<file path="config.mk">
export PLATFORM = asap7
export DESIGN_NAME = serial_adder
export DESIGN_NICKNAME = d
export VERILOG_FILES = /design/src/rtl/serial_adder.sv
export SDC_FILE = /design/constraint.sdc
export NUM_CORES = 1
export LEC_CHECK = 0
export ABC_AREA = 1
export BUFFER_PORTS_ARGS = -buffer_cell BUFx2_ASAP7_75t_R
export CELL_PAD_IN_SITES_DETAIL_PLACEMENT = 0
export CELL_PAD_IN_SITES_GLOBAL_PLACEMENT = 1
export CORE_MARGIN = 2.5
export CORE_UTILIZATION = 47
export CORNER = BC
export CTS_CLUSTER_SIZE = 20
export DETAILED_ROUTE_END_ITERATION = 7
export GPL_TIMING_DRIVEN = 0
export PLACE_DENSITY_LB_ADDON = 0.05
export SLEW_MARGIN = 0
export SYNTH_ARGS = -nofsm -noshare
export SYNTH_HDL_FRONTEND = slang
export SYNTH_HIERARCHICAL = 1
export SYNTH_MINIMUM_KEEP_SIZE = 0
export SYNTH_SLANG_ARGS = --single-unit
export TNS_END_PERCENT = 10
</file>
<file path="constraint.sdc">
# times in ps, capacitances in fF
create_clock -name clk -period 180 [get_ports clk]
set_input_delay 18 -clock clk [delete_from_list [all_inputs] [get_ports clk]]
set_output_delay 18 -clock clk [all_outputs]
set_load 2 [all_outputs]
</file>
<file path="src/rtl/serial_adder.sv">
// Bit-serial WIDTH-bit adder: operands are loaded in parallel, then summed LSB-first
// through a single full-adder cell with the carry held in a flip-flop between slices.

module one_bit_adder (
   input  logic a,
   input  logic b,
   input  logic ci,
   output logic sum,
   output logic co
);
   assign sum = a ^ b ^ ci;
   assign co  = (a & b) | (ci & (a ^ b));
endmodule

module serial_adder #(
   parameter int WIDTH = 8
) (
   input  logic             clk,
   input  logic             rst,
   input  logic             start,
   input  logic [WIDTH-1:0] a,
   input  logic [WIDTH-1:0] b,
   input  logic             ci,
   output logic             busy,
   output logic             done,
   output logic [WIDTH-1:0] sum,
   output logic             co
);
   localparam int CW = $clog2(WIDTH);

   typedef enum logic [1:0] {
      IDLE = 2'd0,
      RUN  = 2'd1,
      DONE = 2'd2
   } state_t;

   state_t           state_q, state_d;
   logic [WIDTH-1:0] a_sh_q, a_sh_d;
   logic [WIDTH-1:0] b_sh_q, b_sh_d;
   logic [WIDTH-1:0] s_sh_q, s_sh_d;
   logic [WIDTH-1:0] sum_q, sum_d;
   logic [CW-1:0]    cnt_q, cnt_d;
   logic             cy_q, cy_d;
   logic             co_q, co_d;

   logic             cell_sum;
   logic             cell_co;

   one_bit_adder u_cell (
      .a   (a_sh_q[0]),
      .b   (b_sh_q[0]),
      .ci  (cy_q),
      .sum (cell_sum),
      .co  (cell_co)
   );

   always_ff @(posedge clk or posedge rst) begin
      if (rst) begin
         state_q <= IDLE;
         a_sh_q  <= '0;
         b_sh_q  <= '0;
         s_sh_q  <= '0;
         sum_q   <= '0;
         cnt_q   <= '0;
         cy_q    <= 1'b0;
         co_q    <= 1'b0;
      end else begin
         state_q <= state_d;
         a_sh_q  <= a_sh_d;
         b_sh_q  <= b_sh_d;
         s_sh_q  <= s_sh_d;
         sum_q   <= sum_d;
         cnt_q   <= cnt_d;
         cy_q    <= cy_d;
         co_q    <= co_d;
      end
   end

   always_comb begin
      state_d = state_q;
      a_sh_d  = a_sh_q;
      b_sh_d  = b_sh_q;
      s_sh_d  = s_sh_q;
      sum_d   = sum_q;
      cnt_d   = cnt_q;
      cy_d    = cy_q;
      co_d    = co_q;

      case (state_q)
         IDLE: begin
            if (start) begin
               a_sh_d  = a;
               b_sh_d  = b;
               cy_d    = ci;
               cnt_d   = '0;
               state_d = RUN;
            end
         end
         RUN: begin
            s_sh_d = {cell_sum, s_sh_q[WIDTH-1:1]};
            cy_d   = cell_co;
            a_sh_d = {1'b0, a_sh_q[WIDTH-1:1]};
            b_sh_d = {1'b0, b_sh_q[WIDTH-1:1]};
            cnt_d  = cnt_q + CW'(1);
            // Final slice: publish the completed shift value, not the stale register.
            if (cnt_q == CW'(WIDTH - 1)) begin
               sum_d   = {cell_sum, s_sh_q[WIDTH-1:1]};
               co_d    = cell_co;
               state_d = DONE;
            end
         end
         DONE: begin
            state_d = IDLE;
         end
         default: begin
            state_d = IDLE;
         end
      endcase
   end

   assign busy = (state_q == RUN) || (state_q == DONE);
   assign done = (state_q == DONE);
   assign sum  = sum_q;
   assign co   = co_q;

endmodule

</file>
<file path="asap7_excerpts/config.mk">
# From asap7/config.mk (excerpt)
# A value set with ?= is a default, which the design's own settings replace.
export DONT_USE_CELLS          = *x1p*_ASAP7* *xp*_ASAP7*
export DONT_USE_CELLS          += SDF* ICG*
export IO_PLACER_H             ?= M4
export IO_PLACER_V             ?= M5
export PLACE_DENSITY ?= 0.60
export MIN_ROUTING_LAYER       ?= M2
export MIN_CLK_ROUTING_LAYER   ?= M4
export MAX_ROUTING_LAYER       ?= M7
</file>
<file path="asap7_excerpts/tech.lef">
# From asap7/lef/asap7_tech_1x_201209.lef (excerpt)
LAYER M2
  TYPE ROUTING ;
  DIRECTION HORIZONTAL ;
  WIDTH 0.018 ;
  PITCH 0.045 0.036 ;
END M2
LAYER M3
  TYPE ROUTING ;
  DIRECTION VERTICAL ;
  PITCH 0.036 ;
  WIDTH 0.018 ;
END M3
LAYER M4
  TYPE ROUTING ;
  DIRECTION HORIZONTAL ;
  PITCH 0.048 ;
  WIDTH 0.024 ;
END M4
LAYER M5
  TYPE ROUTING ;
  DIRECTION VERTICAL ;
  PITCH 0.048 ;
  WIDTH 0.024 ;
END M5
LAYER M6
  TYPE ROUTING ;
  DIRECTION HORIZONTAL ;
  PITCH 0.064 ;
  WIDTH 0.032 ;
END M6
LAYER M7
  TYPE ROUTING ;
  DIRECTION VERTICAL ;
  PITCH 0.064 ;
  WIDTH 0.032 ;
  TYPE ROUTING ;
  DIRECTION VERTICAL ;
END M7
# From asap7/lef/asap7sc7p5t_28_R_1x_220121a.lef (excerpt)
SITE asap7sc7p5t
  CLASS CORE ;
  SIZE 0.054 BY 0.270 ;
END asap7sc7p5t
</file>
<file path="asap7_excerpts/setRC.tcl">
# From asap7/setRC.tcl (excerpt)
# kohm/um and fF/um, for estimates until the routed wires are extracted.
set_layer_rc -layer M2 -resistance 4.62311E-02 -capacitance 1.84542E-01
set_layer_rc -layer M3 -resistance 3.63251E-02 -capacitance 1.53955E-01
set_layer_rc -layer M4 -resistance 2.03083E-02 -capacitance 1.89434E-01
set_layer_rc -layer M5 -resistance 1.93005E-02 -capacitance 1.71593E-01
set_layer_rc -layer M6 -resistance 1.18619E-02 -capacitance 1.76146E-01
set_layer_rc -layer M7 -resistance 1.25311E-02 -capacitance 1.47030E-01
set_wire_rc -signal -resistance 3.23151E-02 -capacitance 1.73323E-01
set_wire_rc -clock -resistance 5.13971E-02 -capacitance 1.44549E-01
</file>
<file path="asap7_excerpts/cells.lib">
/* An excerpt, not the whole library; the values are those that the flow read. It holds, for a
   selection of cell families, the type with the most instances after synthesis of run 1. Some cells
   of the worst setup path after synthesis of run 1 are included. Some of that path's arcs have
   their delay table, with only the index points near the path's slews and loads. Of an arc's
   conditions, only those that set its delay on the path are kept. All files have the units and
   conditions of the first. Other cells, attributes and tables are omitted. */
/* asap7/lib/NLDM/asap7sc7p5t_AO_RVT_FF_nldm_211120.lib.gz */
library (asap7sc7p5t_AO_RVT_FF_nldm_211120) {
  delay_model : table_lookup;
  capacitive_load_unit (1,ff);
  leakage_power_unit : "1pW";
  time_unit : "1ps";
  voltage_unit : "1V";
  nom_temperature : 0;
  nom_voltage : 0.77;
  operating_conditions (PVT_0P77V_0C) {
    process : 1;
    temperature : 0;
    voltage : 0.77;
  }
  lu_table_template (delay_template_7x7_x1) {
    variable_1 : input_net_transition;
    variable_2 : total_output_net_capacitance;
  }
  cell (AOI21x1_ASAP7_75t_R) {
    area : 0.11664;
    pin (Y) {
      direction : output;
      function : "(!A1 * !B) + (!A2 * !B)";
      timing () {
        related_pin : "B";
        timing_sense : negative_unate;
        timing_type : combinational;
        when : "(A1 * !A2)";
        cell_rise (delay_template_7x7_x1) {
          index_1 ("10, 20, 40");
          index_2 ("0.36, 0.72, 1.44, 2.88, 5.76, 11.52");
          values ( \
            "8.05003, 9.04459, 10.9626, 14.6989, 22.0752, 36.696", \
            "10.1169, 11.4443, 13.8547, 17.8818, 25.2913, 39.8242", \
            "12.9424, 14.6526, 17.8209, 23.0963, 31.6689, 46.3363" \
          );
        }
      }
    }
    pin (A1) {
      direction : input;
      capacitance : 1.23979;
    }
    pin (A2) {
      direction : input;
      capacitance : 1.08977;
    }
    pin (B) {
      direction : input;
      capacitance : 1.24162;
    }
  }
}
/* asap7/lib/NLDM/asap7sc7p5t_INVBUF_RVT_FF_nldm_220122.lib.gz */
library (asap7sc7p5t_INVBUF_RVT_FF_nldm_211120) {
  lu_table_template (delay_template_7x7_x1) {
    variable_1 : input_net_transition;
    variable_2 : total_output_net_capacitance;
  }
  cell (BUFx6f_ASAP7_75t_R) {
    area : 0.1458;
    pin (Y) {
      direction : output;
      function : "A";
      timing () {
        related_pin : "A";
        timing_sense : positive_unate;
        timing_type : combinational;
        cell_rise (delay_template_7x7_x1) {
          index_1 ("5, 10, 20, 40, 80");
          index_2 ("2.88, 5.76, 11.52, 23.04");
          values ( \
            "11.1796, 12.8783, 15.8158, 21.211", \
            "12.7552, 14.4453, 17.3573, 22.7503", \
            "15.2904, 17.0001, 19.9247, 25.3504", \
            "18.7636, 20.5212, 23.5191, 28.9429", \
            "23.2679, 25.1298, 28.2278, 33.6601" \
          );
        }
      }
    }
    pin (A) {
      direction : input;
      capacitance : 1.33316;
    }
  }
  cell (INVx1_ASAP7_75t_R) {
    area : 0.04374;
    leakage_power () {
      value : 32.6162;
    }
    pin (Y) {
      direction : output;
      function : "!A";
    }
    pin (A) {
      direction : input;
      capacitance : 0.683716;
    }
  }
  cell (INVx6_ASAP7_75t_R) {
    area : 0.11664;
    pin (Y) {
      direction : output;
      function : "!A";
      timing () {
        related_pin : "A";
        timing_sense : negative_unate;
        timing_type : combinational;
        cell_fall (delay_template_7x7_x1) {
          index_1 ("10, 20");
          index_2 ("5.76, 11.52");
          values ( \
            "6.56404, 9.11547", \
            "8.30547, 11.6861" \
          );
        }
      }
    }
    pin (A) {
      direction : input;
      capacitance : 3.86653;
    }
  }
}
/* asap7/lib/NLDM/asap7sc7p5t_SIMPLE_RVT_FF_nldm_211120.lib.gz */
library (asap7sc7p5t_SIMPLE_RVT_FF_nldm_250407) {
  lu_table_template (delay_template_7x7) {
    variable_1 : input_net_transition;
    variable_2 : total_output_net_capacitance;
  }
  cell (NOR2x1_ASAP7_75t_R) {
    area : 0.08748;
    cell_leakage_power : 45.8729;
    leakage_power () {
      value : 45.8729;
    }
    pin (Y) {
      direction : output;
      function : "(!A * !B)";
      timing () {
        related_pin : "B";
        timing_sense : negative_unate;
        timing_type : combinational;
        cell_fall (delay_template_7x7) {
          index_1 ("10, 20");
          index_2 ("0.72, 1.44");
          values ( \
            "7.09374, 9.07232", \
            "8.81029, 11.4265" \
          );
        }
      }
    }
    pin (A) {
      direction : input;
      capacitance : 1.08944;
    }
    pin (B) {
      direction : input;
      capacitance : 1.10419;
    }
  }
}
/* asap7/lib/NLDM/asap7sc7p5t_SEQ_RVT_FF_nldm_220123.lib */
library (asap7sc7p5t_SEQ_RVT_FF_nldm_220123) {
  lu_table_template (delay_template_7x7) {
    variable_1 : input_net_transition;
    variable_2 : total_output_net_capacitance;
  }
  cell (DFFASRHQNx1_ASAP7_75t_R) {
    area : 0.37908;
    leakage_power () {
      value : 190.671;
    }
    pin (QN) {
      direction : output;
      function : "IQN";
      timing () {
        related_pin : "CLK";
        timing_sense : non_unate;
        timing_type : rising_edge;
        cell_rise (delay_template_7x7) {
          index_1 ("5, 10");
          index_2 ("0.72, 1.44");
          values ( \
            "36.9439, 40.4758", \
            "38.459, 42.001" \
          );
        }
      }
    }
    pin (CLK) {
      direction : input;
      capacitance : 0.503152;
    }
    pin (D) {
      direction : input;
      capacitance : 0.623429;
    }
    pin (RESETN) {
      direction : input;
      capacitance : 0.802909;
    }
    pin (SETN) {
      direction : input;
      capacitance : 1.16446;
    }
    ff (IQN,IQNN) {
      clear : "!SETN";
      clocked_on : "CLK";
      next_state : "!D";
      preset : "!RESETN";
    }
  }
}
</file>
== Yosys cells after proc, flatten, opt, wreduce, memory -nomap -nowiden ==
Cells that the tools add are included.

* Register bits: 39
* Input port bits: 20
* Output and inout bits: 11
* Logic and storage cells: 36

* Reduce and logical (&&, ||, !) cells: 6
* Equal/unequal tests: 5
* $add $sub $neg: 1
* Mux-type cells: 11
* Bitwise logic cells: 5

{| class="wikitable"
|+ Operators by type and width
! operator !! count
|-
| 8-bit one-hot mux with 2 select lines || 2
|-
| 8-bit 2-to-1 mux || 2
|-
| 3-bit one-hot mux with 2 select lines || 1
|-
| 2-bit AND reduction || 3
|-
| 2-bit 2-to-1 mux || 2
|-
| 2-bit inequality test (second input constant) || 2
|-
| 2-bit one-hot mux with 2 select lines || 1
|-
| 3-bit by 1-bit adder with 3-bit output (second input constant) || 1
|-
| 3-bit equality test (second input constant) || 1
|-
| 3-bit 2-to-1 mux || 1
|-
| 1-bit AND || 2
|-
| 2-bit by 1-bit equality test with 1-bit output (second input constant) || 1
|-
| 2-bit equality test (second input constant) || 1
|-
| 2-bit zero test || 1
|-
| 1-bit one-hot mux with 2 select lines || 1
|-
| 2-bit nonzero test || 1
|-
| 1-bit XOR || 2
|-
| 1-bit logical OR || 1
|-
| 1-bit 2-to-1 mux || 1
|-
| 1-bit OR || 1
|}

== Logic depth before layout (Yosys ltp) ==
Gate-level depths: netlist of run 1.

* Depth in word-level cells: 4
* Mapped depth: 7
* Gate-level depth less buffers: 5

== By module ==
The synthesis of run 1 kept the hierarchy.

{| class="wikitable"
|+ By module, submodules not included
! module !! instances !! seq. area each (µm²) !! cells an instance !! area an instance (µm²)
|-
| serial_adder || 1 || 14.405 || 230 || 32.659
|-
| one_bit_adder || 1 || 0.000 || 3 || 0.350
|}

== Least setup slack after synthesis of run 1 ==
OpenSTA, ideal clock, no wires.

* Kind: reg2reg
* From: register state_q[1]
* To: register b_sh_q[1]
* Clock period less this slack: 160.1 ps
* Path slack: 19.9 ps
* Required time: 165.0 ps
* Stages on the path, launching flop included: 7
* Path buffers: 2
* Library setup time: 15.0 ps
* Data arrival time: 145.1 ps
* Path through: DFFASRHQNx1 BUFx6f INVx6 AOI21x1 BUFx6f NOR2x1 AOI21x1

* Cells in the longest elaborated chain, start to end: 3
* Elaborated cells on any way between the ends: 6
* Those cells by class: eq/ne: 2; mux: 1; reduce/logical: 3

{| class="wikitable"
|+ Ends and longest elaborated chain
! element !! line !! text
|-
| start, declared || 37 || <nowiki>state_t state_q, state_d;</nowiki>
|-
| start signal, assigned || 68 || <nowiki>state_q <= state_d;</nowiki>
|-
| 2-bit by 1-bit equality test with 1-bit output / 2-bit zero test (equally long branches) || 89 || <nowiki>case (state_q)</nowiki>
|-
| 2-bit nonzero test (no line) / 2-bit inequality test (equally long branches) || - ||
|-
| 2-bit AND reduction (no line) || - ||
|-
| end signal, assigned || 70 || <nowiki>b_sh_q <= b_sh_d;</nowiki>
|-
| end, declared || 39 || <nowiki>logic [WIDTH-1:0] b_sh_q, b_sh_d;</nowiki>
|}

Several ways; a longest one is shown, not always the timed one.
A chain may end at the register's enable or synchronous reset.

== Final worst setup path of run 1 ==
* From: register state_q[1]
* To: output port busy

* Cells in the longest elaborated chain, start to end: 2
* Elaborated cells on any way between the ends: 3
* Those cells by class: eq/ne: 2; reduce/logical: 1

{| class="wikitable"
|+ Ends and longest elaborated chain
! element !! line !! text
|-
| 2-bit by 1-bit equality test with 1-bit output / 2-bit equality test (equally long branches) || 121 || <nowiki>assign busy = (state_q == RUN) || (state_q == DONE);</nowiki>
|-
| 1-bit logical OR * || 121 ||
|-
| end, declared || 24 || <nowiki>output logic busy,</nowiki>
|}

Every way passes the cells marked *; elsewhere a longest branch is shown, timed or not.

== Cells and area after synthesis of run 1, for the excerpt's cell types ==
{| class="wikitable"
|+ Cells by type
! library cell !! count !! area of all instances (µm²)
|-
| NOR2x1 || 39 || 3.412
|-
| DFFASRHQNx1 || 38 || 14.405
|-
| INVx1 || 36 || 1.575
|-
| AOI21x1 || 16 || 1.866
|-
| BUFx6f || 3 || 0.437
|-
| INVx6 || 1 || 0.117
|-
| other types (18) || 100 || 11.197
|-
| all cells || 233 || 33.009
|}

== Worst setup path after synthesis of run 1, arc by arc ==
OpenSTA, ideal clock, no wires.

* Kind: reg2reg
* Clock arrival at the launching flip-flop: 0.0 ps

{| class="wikitable"
|+ Arcs
! library cell !! pins !! edges !! input transition (ps) !! fanout !! load capacitance (fF) !! arc delay (ps)
|-
| DFFASRHQNx1 || CLK -> QN || rise -> rise || 0.0 || 1 || 1.33 || 38.4
|-
| BUFx6f || A -> Y || rise -> rise || 17.7 || 6 || 9.03 || 18.1
|-
| INVx6 || A -> Y || rise -> fall || 12.6 || 7 || 8.64 || 8.4
|-
| AOI21x1 || B -> Y || fall -> rise || 10.5 || 9 || 10.17 || 33.4
|-
| BUFx6f || A -> Y || rise -> rise || 63.0 || 10 || 13.65 || 27.2
|-
| NOR2x1 || B -> Y || rise -> fall || 18.3 || 1 || 1.24 || 10.3
|-
| AOI21x1 || B -> Y || fall -> rise || 11.7 || 1 || 0.62 || 9.2
|}

* Data arrival time: 145.1 ps
* Required time: 165.0 ps
* Path slack: 19.9 ps

==> out/qor.tcl, run 1 <==
set qor(run_status) {completed}
set qor(worstPathBufferInverterCount) 3
set qor(totalNegativeSetupSlack_ps) 0
set qor(htree_num_levels) 2
set qor(min_period_ps) 175.1
set qor(drt_first_iter_violations) 25
set qor(detail_route.vias_per_cell) 5.394
set qor(floorplan.initialDensity_pct) 49.00
set qor(firstDrtPassIters) 3
set qor(synthDominantCellAreaShare_pct) 43.64
set qor(grt_use_m2_pct) 9.465
set qor(timing_worst_slew_pin_value_ps) 240.2
set qor(timing.fmax_mhz) 5711
set qor(fp.coreArea_sq_um) 67.36
set qor(hp-class) {in -> reg}
set qor(critPathRequiredTime_ps) 162
set qor(drive_gt1_share_pct) 25.98
set qor(final_max_slew_viol_count) 0
set qor(grt_setup_unrepaired) {true}
set qor(synth_area_leaders) {DFFASRHQNx1 (44%), NOR2x1 (10%), NAND2x1 (8.5%)}
set qor(setup_violations) 0
set qor(grt_start_max_net_pins) 39
set qor(post-place-ws_ps) 3.930
set qor(timing.critical_path.fanout_max) 5
set qor(busiest_layer) {M2}
set qor(crit_path_frequent_cell) {BUFx6f}
set qor(cell_at_the_root_of_the_clock_tree) {BUFx2}
set qor(critical_path.top_delay_family) {flip-flops}
set qor(maxSlewHeadroom_pct) 24.95
set qor(path_class) {reg -> out}
set qor(seq_total_area_yosys_pct) 43.64
set qor(synth.distinct_cells) 24
set qor(worst_path_largest_cell_delay_ps) 46
set qor(timing.final.hold_violations) 0
set qor(crit_arrival_ps) 157
set qor(overall_power_mw) 1.944
set qor(place_hpwl_microns) 427.1
set qor(via_count_of_the_first_global_routing_pass) 2033
set qor(powerDensity_nw_per_um2) 47310
set qor(critical_path.startpoint_type) {flop}
set qor(grt_remaining_overflow) 0
set qor(max-vdd-ir-drop_uv) 9860
set qor(fin_worst_skew_ps) 3.845
set qor(min_period_over_period_pct) 97.28
set qor(die_height_microns) 13.38
set qor(die-width_microns) 13.38
set qor(remaining_drc_errors) 0
set qor(vias) 2109
set qor(clock_slew_seen_by_the_registers_of_the_worst_setup_and_hold_paths_ps) 26
set qor(path_cells) {BUFx6f > BUFx6f > NOR2x1 > OR2x2 > BUFx3}
set qor(postSynthCellCount) 233
set qor(groute.layer.m4.usage_pct) 1.943
set qor(globalRouteTotalUtil_pct) 4.183
set qor(num_io_pins) 31
set qor(gp_congestion) 0.5131
set qor(grt.m3_usage_pct) 7.604
set qor(inserted_clock_buffers) 5
set qor(port_buffers) 30
set qor(floorplan.die_area_sq_um) 179.0
set qor(antenna_cells) 0
set qor(totalWireLength_microns) 587
set qor(cts_tree) {done}
set qor(clkSinkCount) 38
set qor(synth_top_area_cell) {DFFASRHQNx1}
set qor(postSynthRegisterBits) 38
set qor(clock_insertion_delay_at_the_later_pin_of_the_skew_report_ps) 39
set qor(first_pass_grt_wire_length_microns) 972
set qor(layout-area-overhead-vs-synth_pct) 24.47
set qor(worstSetupEndpointType) {output pin}
set qor(max_cap_check_violation_count) 0
set qor(core.rowCount) 30
set qor(power.static_leakage_nw) 18.70
set qor(synth_area_per_inst_sq_um) 0.1417
set qor(nets_final) 351
set qor(yosys_warnings) 33
set qor(layout_setup_ws_ps) 4.902
set qor(antenna_left) 0
set qor(routed_wire_length_per_instance_microns) 1.501
set qor(slowest_stage) {DFFASRHQNx1}
set qor(synthesis.area_sq_um) 33.01
set qor(cts_buffer_depth) 2
==> cell type report <==
type / count / area (sq um)
fillers: 385 / 26.27
multi-input cells: 140 / 15.37
inverters: 40 / 1.895
well taps: 60 / 1.750
flip-flops and latches: 38 / 14.41
repair buffers: 54 / 4.082
clock inverters: 1 / 0.07290
tie cells: 38 / 1.662
plain buffers: 13 / 1.341
clock buffers: 7 / 0.5103
==> state kept, by name (all words and copies together), names as in the netlist <==
name,flops
a_sh_q,8
b_sh_q,8
cnt_q,3
co,1
cy_q,1
s_sh_q,7
state_q,2
sum,8
==> path summary, 6_finish.rpt <==
path,start,endpoint,slack [ps],cells past startpoint
max,state_q[1]$_DFFE_PP0P_,busy,5,5
min,b[6],b_sh_q[6]$_DFFE_PP0P_,3,4
max reg2reg,state_q[1]$_DFFE_PP0P_,a_sh_q[1]$_DFFE_PP0P_,8,7
min reg2reg,b_sh_q[7]$_DFFE_PP0P_,b_sh_q[7]$_DFFE_PP0P_,42,1
max in group asynchronous,rst,a_sh_q[1]$_DFFE_PP0P_,104,2
min in group asynchronous,rst,sum[1]$_DFFE_PP0P_,36,2
==> cell usage after synthesis <==
master / n
NOR2x1: 39
DFFASRHQNx1: 38
INVx1: 36
NAND2x1: 32
AOI21x1: 16
NOR3x1: 15
OAI21x1: 12
NAND3x1: 9
AO21x1: 7
BUFx2: 7
BUFx6f: 3
OAI22x1: 3
BUFx3: 2
BUFx4f: 2
INVx3: 2
NOR2x2: 2
AND2x2: 1
FAx1: 1
INVx2: 1
INVx6: 1
OA21x2: 1
OR2x2: 1
TIEHIx1: 1
XNOR2x2: 1
==> cells by family after synthesis <==
kind of cell | share of synthesized area (%)
buffers and inverters | 9.850
other | 0.1325
and+or+nand+nor | 31.89
AOI/OAI and AO/OA | 13.38
DFF | 43.64
adders and majority gates | 0.6184
xor gates and xnor gates | 0.4859
==> per-layer routing <==
layer,wire (microns),vias to the layer above
M5,25,0
M4,51,23
M2,237,1148
M1,-,863
M6,0,0
M7,0,-
M3,273,75
==> tightest hold or removal path: stages <==
cell,delay [ps]
BUFx2,11
BUFx2,12
NAND2x1,8
AOI21x1,7
==> what timing repair did <==
item,in CTS,in global routing
endpoints found under the hold margin,17,0
gates resized for setup,6,3
endpoints found under the setup margin,1,11
pin swaps,0,0
hold buffers,19,0
setup buffers,5,0
==> metrics by stage <==
step / util [%] / hold slack (ps) / std cells / area (sq um)
2_1_floorplan: - / 17.49 / 270 / 34.63
3_3_place_gp: 57.25 / 31.27 / 360 / 38.56
3_5_place_dp: 57.25 / 31.00 / 360 / 38.56
4_1_cts: 61.10 / 1.786 / 392 / 41.16
5_1_grt: 61.00 / 1.291 / 391 / 41.09
6_report: 61.00 / 3.008 / 391 / 41.09
==> report_power, final <==
group	internal, mW	switching [mW]
logic	0.458	0.707
clock network	0.0546	0.105
registers	0.531	0.0881
total	1.04	0.900
==> layout by cell type (no fill, tap or decap), types with 5 or more instances in the layout <==
cell type,Yosys,layout
DFFASRHQNx1,38,38
TIEHIx1,1,38
BUFx2,7,61
AOI21x1,16,16
NOR2x1,39,38
OAI21x1,12,12
NAND2x1,32,32
NOR3x1,15,15
BUFx3,2,6
BUFx6f,3,5
AO21x1,7,7
NAND3x1,9,9
INVx1,36,36
Power figures use the tool's default switching activity.
==> run 2: changes to the inputs <==
--- a/config.mk
+++ b/config.mk
@@ -16,6 +16,7 @@
 export DETAILED_ROUTE_END_ITERATION = 7
 export GPL_TIMING_DRIVEN = 0
 export PLACE_DENSITY_LB_ADDON = 0.05
+export SETUP_SLACK_MARGIN = 5.0
 export SLEW_MARGIN = 0
 export SYNTH_ARGS = -nofsm -noshare
 export SYNTH_HDL_FRONTEND = slang
==> out/qor.tcl, run 2 (synthesized netlist as in run 1, its figures left out) <==
set qor(run_status) {completed}
set qor(worst_path_largest_cell_delay_ps) 46
set qor(clkSinkCount) 38
set qor(via_count_of_the_first_global_routing_pass) 2033
set qor(cts_tree) {done}
set qor(max-vdd-ir-drop_uv) 10140
set qor(timing.final.hold_violations) 0
set qor(floorplan.die_area_sq_um) 179.0
set qor(max_cap_check_violation_count) 0
set qor(die_height_microns) 13.38
set qor(setup_violations) 0
set qor(internal_power_mw) 1.089
set qor(slowest_stage) {DFFASRHQNx1}
set qor(gp_congestion) 0.5131
set qor(floorplan.initialDensity_pct) 49.00
set qor(nets_final) 360
set qor(mostFrequentLayoutCell) {BUFx2}
set qor(power.clock.fraction_pct) 8.0
set qor(first_pass_grt_wire_length_microns) 972
set qor(worstSetupEndpointType) {flop}
set qor(totalNegativeSetupSlack_ps) 0
set qor(antenna_cells) 0
set qor(timing.fmax_mhz) 5807
set qor(remaining_drc_errors) 0
set qor(vias) 2156
set qor(htree_num_levels) 2
set qor(hp-class) {in -> reg}
set qor(crit_arrival_ps) 197
set qor(drt_first_iter_violations) 28
set qor(num-fill-cells) 381
set qor(drive_gt1_share_pct) 28.24
set qor(min_period_ps) 172.2
set qor(power_frac_comb_pct) 61.1
set qor(clock_insertion_delay_at_the_later_pin_of_the_skew_report_ps) 40
set qor(cell_at_the_root_of_the_clock_tree) {BUFx2}
set qor(totalWireLength_microns) 597
set qor(die-width_microns) 13.38
set qor(antenna_left) 0
set qor(powerDensity_nw_per_um2) 47610
set qor(layout_common_cells) {BUFx2 (61), DFFASRHQNx1 (38), TIEHIx1 (38)}
set qor(min_period_over_period_pct) 95.67
set qor(worst_hold_startpoint) {b[0]}
set qor(total_switching_power_mw) 0.9152
set qor(num_io_pins) 31
set qor(port_buffers) 30
set qor(clock_slew_seen_by_the_registers_of_the_worst_setup_and_hold_paths_ps) 27
set qor(layout-area-overhead-vs-synth_pct) 27.56
set qor(path_cells) {BUFx6f > BUFx12f > NAND2x1 > BUFx4f > BUFx6f > NAND2x1 > AOI21x1}
set qor(maxSlewHeadroom_pct) 25.15
set qor(rr_startpoint) {state_q[1]$_DFFE_PP0P_}
set qor(timing_worst_slew_pin_value_ps) 239.5
set qor(grt_remaining_overflow) 0
set qor(grt_setup_unrepaired) {true}
set qor(core.rowCount) 30
set qor(path_class) {reg -> reg}
set qor(fp.coreArea_sq_um) 67.36
set qor(power.static_leakage_nw) 19.98
set qor(firstDrtPassIters) 4
set qor(switching_share_pct) 45.66
set qor(final_max_slew_viol_count) 0
set qor(routed_wire_length_per_instance_microns) 1.493
set qor(critPathRequiredTime_ps) 205
set qor(inserted_clock_buffers) 5
set qor(globalRouteTotalUtil_pct) 4.183
set qor(fin_worst_skew_ps) 3.867
set qor(grt_start_max_net_pins) 39
set qor(reg2reg_setup_slack_ps) 8
set qor(finalCoreUtilization_pct) 62.51
set qor(critical_path.startpoint_type) {flop}
set qor(seq_power_share_pct) 30.9
set qor(place_hpwl_microns) 427.1
set qor(timing.critical_path.fanout_max) 10
set qor(worst_setup_path_startpoint) {state_q[1]$_DFFE_PP0P_}
set qor(detail_route.vias_per_cell) 5.390
set qor(cts_buffer_depth) 2
[run 2: cell types whose count changed in the layout (fill, tap and decap cells not counted), sizes merged]
cell / delta
BUF: +9
[run 2: stage by stage]
step                      instances  total power [mW]  hold WS, ps  worst slack, ps  instance area (sq um)
after floorplan                 270             1.614        17.49            19.92                  34.63
after global placement          360             1.757        31.27            2.517                  38.56
after detailed placement        360             1.765        31.00            3.930                  38.56
after CTS                       392             1.976        1.786            1.430                  41.16
after global routing            400             2.092        1.296            1.176                  42.11
final                           400             2.005        3.016            7.798                  42.11
[run 2: per-layer routing]
layer / GRT usage (%) / routed length [microns]
M4: 1.943 / 49
M5: 1.463 / 24
M6: 0 / 0
M3: 7.604 / 278
M7: 0 / 0
M2: 9.465 / 245
[run 2: power groups by stage]
stage               clock network (mW)  logic (mW)  registers, mW
global placement                     0        1.13          0.629
detailed placement                   0        1.13          0.631
CTS                              0.165        1.19          0.621
floorplan                            0       0.992          0.622
finish                           0.160        1.23          0.620
global route                     0.173        1.29          0.629
[run 2: final timing paths]
| path | end | cells after the start |
|---|---|---|
| max reg2reg | a_sh_q[1]$_DFFE_PP0P_ | 7 |
| min in group asynchronous | s_sh_q[1]$_DFFE_PP0P_ | 2 |
| max | a_sh_q[1]$_DFFE_PP0P_ | 7 |
| max in group asynchronous | a_sh_q[5]$_DFFE_PP0P_ | 2 |
| min reg2reg | b_sh_q[7]$_DFFE_PP0P_ | 1 |
| min | b_sh_q[0]$_DFFE_PP0P_ | 4 |
[run 2: area by class of cell]
type	instances	area (sq um)	share of cell area [%]
clock inverters	1	0.07290	0.1731
repair buffers	64	5.132	12.19
inverters	40	1.895	4.501
plain buffers	12	1.254	2.978
flip-flops and latches	38	14.41	34.21
well taps	60	1.750	4.155
clock buffers	7	0.5103	1.212
multi-input cells	140	15.43	36.63
tie cells	38	1.662	3.947
[run 2: critical path: cells and delay by family (launching register included)]
kind                   cells  cell delay (ps)
AO/OA/AOI/OAI              1                8
buffers and inverters      4               75
AND/OR/NAND/NOR            2               22
flip-flops                 1               46
[run 2: timing repair]
action / 4_1_cts / 5_1_grt
pin swaps: 1 / 1
resized for setup: 6 / 4
endpoints found under the hold margin: 17 / 0
hold buffers: 19 / 0
setup buffers: 5 / 10
cloned: 0 / 0
endpoints found under the setup margin: 6 / 12
==> run 3: changes to the inputs <==
--- a/config.mk
+++ b/config.mk
@@ -10,7 +10,7 @@
 export CELL_PAD_IN_SITES_DETAIL_PLACEMENT = 0
 export CELL_PAD_IN_SITES_GLOBAL_PLACEMENT = 1
 export CORE_MARGIN = 2.5
-export CORE_UTILIZATION = 47
+export CORE_UTILIZATION = 51
 export CORNER = BC
 export CTS_CLUSTER_SIZE = 20
 export DETAILED_ROUTE_END_ITERATION = 7
==> constraint.sdc (replaced) <==
# times in ps, capacitances in fF
create_clock -name clk -period 220 [get_ports clk]
set_input_delay 22 -clock clk [delete_from_list [all_inputs] [get_ports clk]]
set_output_delay 22 -clock clk [all_outputs]
set_load 2 [all_outputs]
==> out/qor.tcl, run 3 (synthesized netlist as in run 1, its figures left out) <==
set qor(internal_power_mw) 0.8459
set qor(powerDensity_nw_per_um2) 38770
set qor(maxSlewHeadroom_pct) 24.32
set qor(gp_congestion) 0.5225
set qor(clock_insertion_delay_at_the_later_pin_of_the_skew_report_ps) 38
set qor(port_buffers) 30
set qor(final_max_slew_viol_count) 0
set qor(via_count_of_the_first_global_routing_pass) 2051
set qor(detailed_place.area_sq_um) 38.51
set qor(power.clock.fraction_pct) 7.8
set qor(run_status) {completed}
set qor(core.rowCount) 29
set qor(floorplan.initialDensity_pct) 52.75
set qor(power.static_leakage_nw) 18.14
set qor(min_period_over_period_pct) 91.93
set qor(seq_power_share_pct) 32.3
set qor(cts_buffer_depth) 2
set qor(critPathRequiredTime_ps) 198
set qor(antenna_left) 0
set qor(detail_route.vias_per_cell) 5.318
set qor(rr_startpoint) {state_q[1]$_DFFE_PP0P_}
set qor(num_io_pins) 31
set qor(fin_worst_skew_ps) 2.834
set qor(clkSinkCount) 38
set qor(mostFrequentLayoutCell) {BUFx2}
set qor(htree_num_levels) 2
set qor(floorplan.die_area_sq_um) 170.2
set qor(firstDrtPassIters) 3
set qor(crit_arrival_ps) 180
set qor(clock_slew_seen_by_the_registers_of_the_worst_setup_and_hold_paths_ps) 24
set qor(power_frac_comb_pct) 59.9
set qor(postLayoutCellArea_sq_um) 40.55
set qor(globalRouteTotalUtil_pct) 4.355
set qor(cell_at_the_root_of_the_clock_tree) {BUFx2}
set qor(routed_wire_length_per_instance_microns) 1.492
set qor(max_cap_check_violation_count) 0
set qor(vias) 2042
set qor(layout_common_cells) {BUFx2 (61), NOR2x1 (38), DFFASRHQNx1 (38), TIEHIx1 (38), INVx1 (36)}
set qor(timing.final.hold_violations) 0
set qor(drive_gt1_share_pct) 24.85
set qor(timing_worst_slew_pin_value_ps) 242.2
set qor(drt_first_iter_violations) 52
set qor(max-vdd-ir-drop_uv) 7507
set qor(final_cell_count_no_fill) 384
set qor(cts_tree) {done}
set qor(totalNegativeSetupSlack_ps) 0
set qor(grt_remaining_overflow) 0
set qor(grt_start_max_net_pins) 39
set qor(inserted_clock_buffers) 5
set qor(post-place-ws_ps) 40.16
set qor(switching_share_pct) 46.19
set qor(timing.fmax_mhz) 4944
set qor(place_hpwl_microns) 423.3
set qor(min_delay_worst_endpoint) {b_sh_q[7]$_DFFE_PP0P_}
set qor(reg2reg_setup_slack_ps) 41
set qor(first_pass_grt_wire_length_microns) 956
set qor(hold-path-cell-count) 4
set qor(grt_setup_unrepaired) {false}
set qor(layout_setup_ws_ps) 17.75
set qor(layout-area-overhead-vs-synth_pct) 22.84
set qor(totalWireLength_microns) 573
set qor(remaining_drc_errors) 0
set qor(dp_cells) 358
set qor(overall_power_mw) 1.572
set qor(end_of_the_worst_register_to_register_path) {b_sh_q[2]$_DFFE_PP0P_}
set qor(total_switching_power_mw) 0.7262
set qor(die_height_microns) 13.05
set qor(timing.critical_path.fanout_max) 7
set qor(setup_violations) 0
set qor(fin_hold_ws_ps) 5.149
set qor(path_class) {reg -> out}
set qor(fp.coreArea_sq_um) 62.58
set qor(critical_path.startpoint_type) {flop}
set qor(nets_final) 347
set qor(antenna_cells) 0
set qor(worst_r2r_path_depth) 6
set qor(min_period_ps) 202.2
set qor(worst_hold_startpoint) {b[7]}
set qor(num-fill-cells) 358
set qor(die-width_microns) 13.05
set qor(hp-class) {in -> reg}
set qor(worstSetupEndpointType) {output pin}
set qor(finalCoreUtilization_pct) 64.80
[run 3: cell types whose count changed in the layout (fill, tap and decap cells not counted)]
cell     before  now
BUFx6f        5    4
INVx3         3    2
BUFx12f       1    0
NOR2x1       37   38
NOR2x2        4    3
BUFx3        14    3
[run 3: metal layers]
layer	vias up	global-route usage (%)	routed length, microns
M3	73	8.266	266
M2	1094	9.407	230
M1	854	-	-
M4	21	2.206	50
M7	-	0	0
M5	0	1.403	25
M6	0	0	0
[run 3: cell type report]
class | instances | area, sq um | area share, %
inverter | 40 | 1.895 | 4.675
timing repair buffer | 49 | 3.601 | 8.882
buffer | 14 | 1.414 | 3.488
clock buffer | 7 | 0.5103 | 1.259
sequential | 38 | 14.41 | 35.53
multi-input combinational | 140 | 15.37 | 37.90
tie | 38 | 1.662 | 4.099
tap | 58 | 1.691 | 4.171
[run 3: worst max path at each step]
| stage | from | to |
|---|---|---|
| 6_report | state_q[1]$_DFFE_PP0P_ | busy |
| 3_3_place_gp | state_q[1]$_DFFE_PP0P_ | busy |
| 3_5_place_dp | state_q[1]$_DFFE_PP0P_ | busy |
| 5_1_grt | state_q[1]$_DFFE_PP0P_ | busy |
| 2_1_floorplan | state_q[1]$_DFFE_PP0P_ | b_sh_q[1]$_DFFE_PP0P_ |
| 4_1_cts | state_q[1]$_DFFE_PP0P_ | busy |
[run 3: repair_timing]
action | in CTS | in global routing
resized for setup | 3 | 0
hold endpoints to repair | 17 | 0
hold buffers | 17 | 0
endpoints found under the setup margin | 1 | 1
setup buffers | 0 | 2
[run 3: critical path, cell delays in order, from the launching register on]
cell and delay [ps]:
DFFASRHQNx1 46, BUFx6f 19, INVx6 10, NOR2x2 15
BUFx6f 18, OR2x2 16, BUFx2 15
[run 3: power groups by stage]
| stage | logic, mW | registers (mW) | clock network (mW) |
|---|---|---|---|
| after floorplan | 0.812 | 0.509 | 0 |
| after global placement | 0.921 | 0.515 | 0 |
| after detailed placement | 0.925 | 0.516 | 0 |
| after CTS | 0.944 | 0.508 | 0.126 |
| after global routing | 0.995 | 0.515 | 0.133 |
| final | 0.942 | 0.507 | 0.123 |
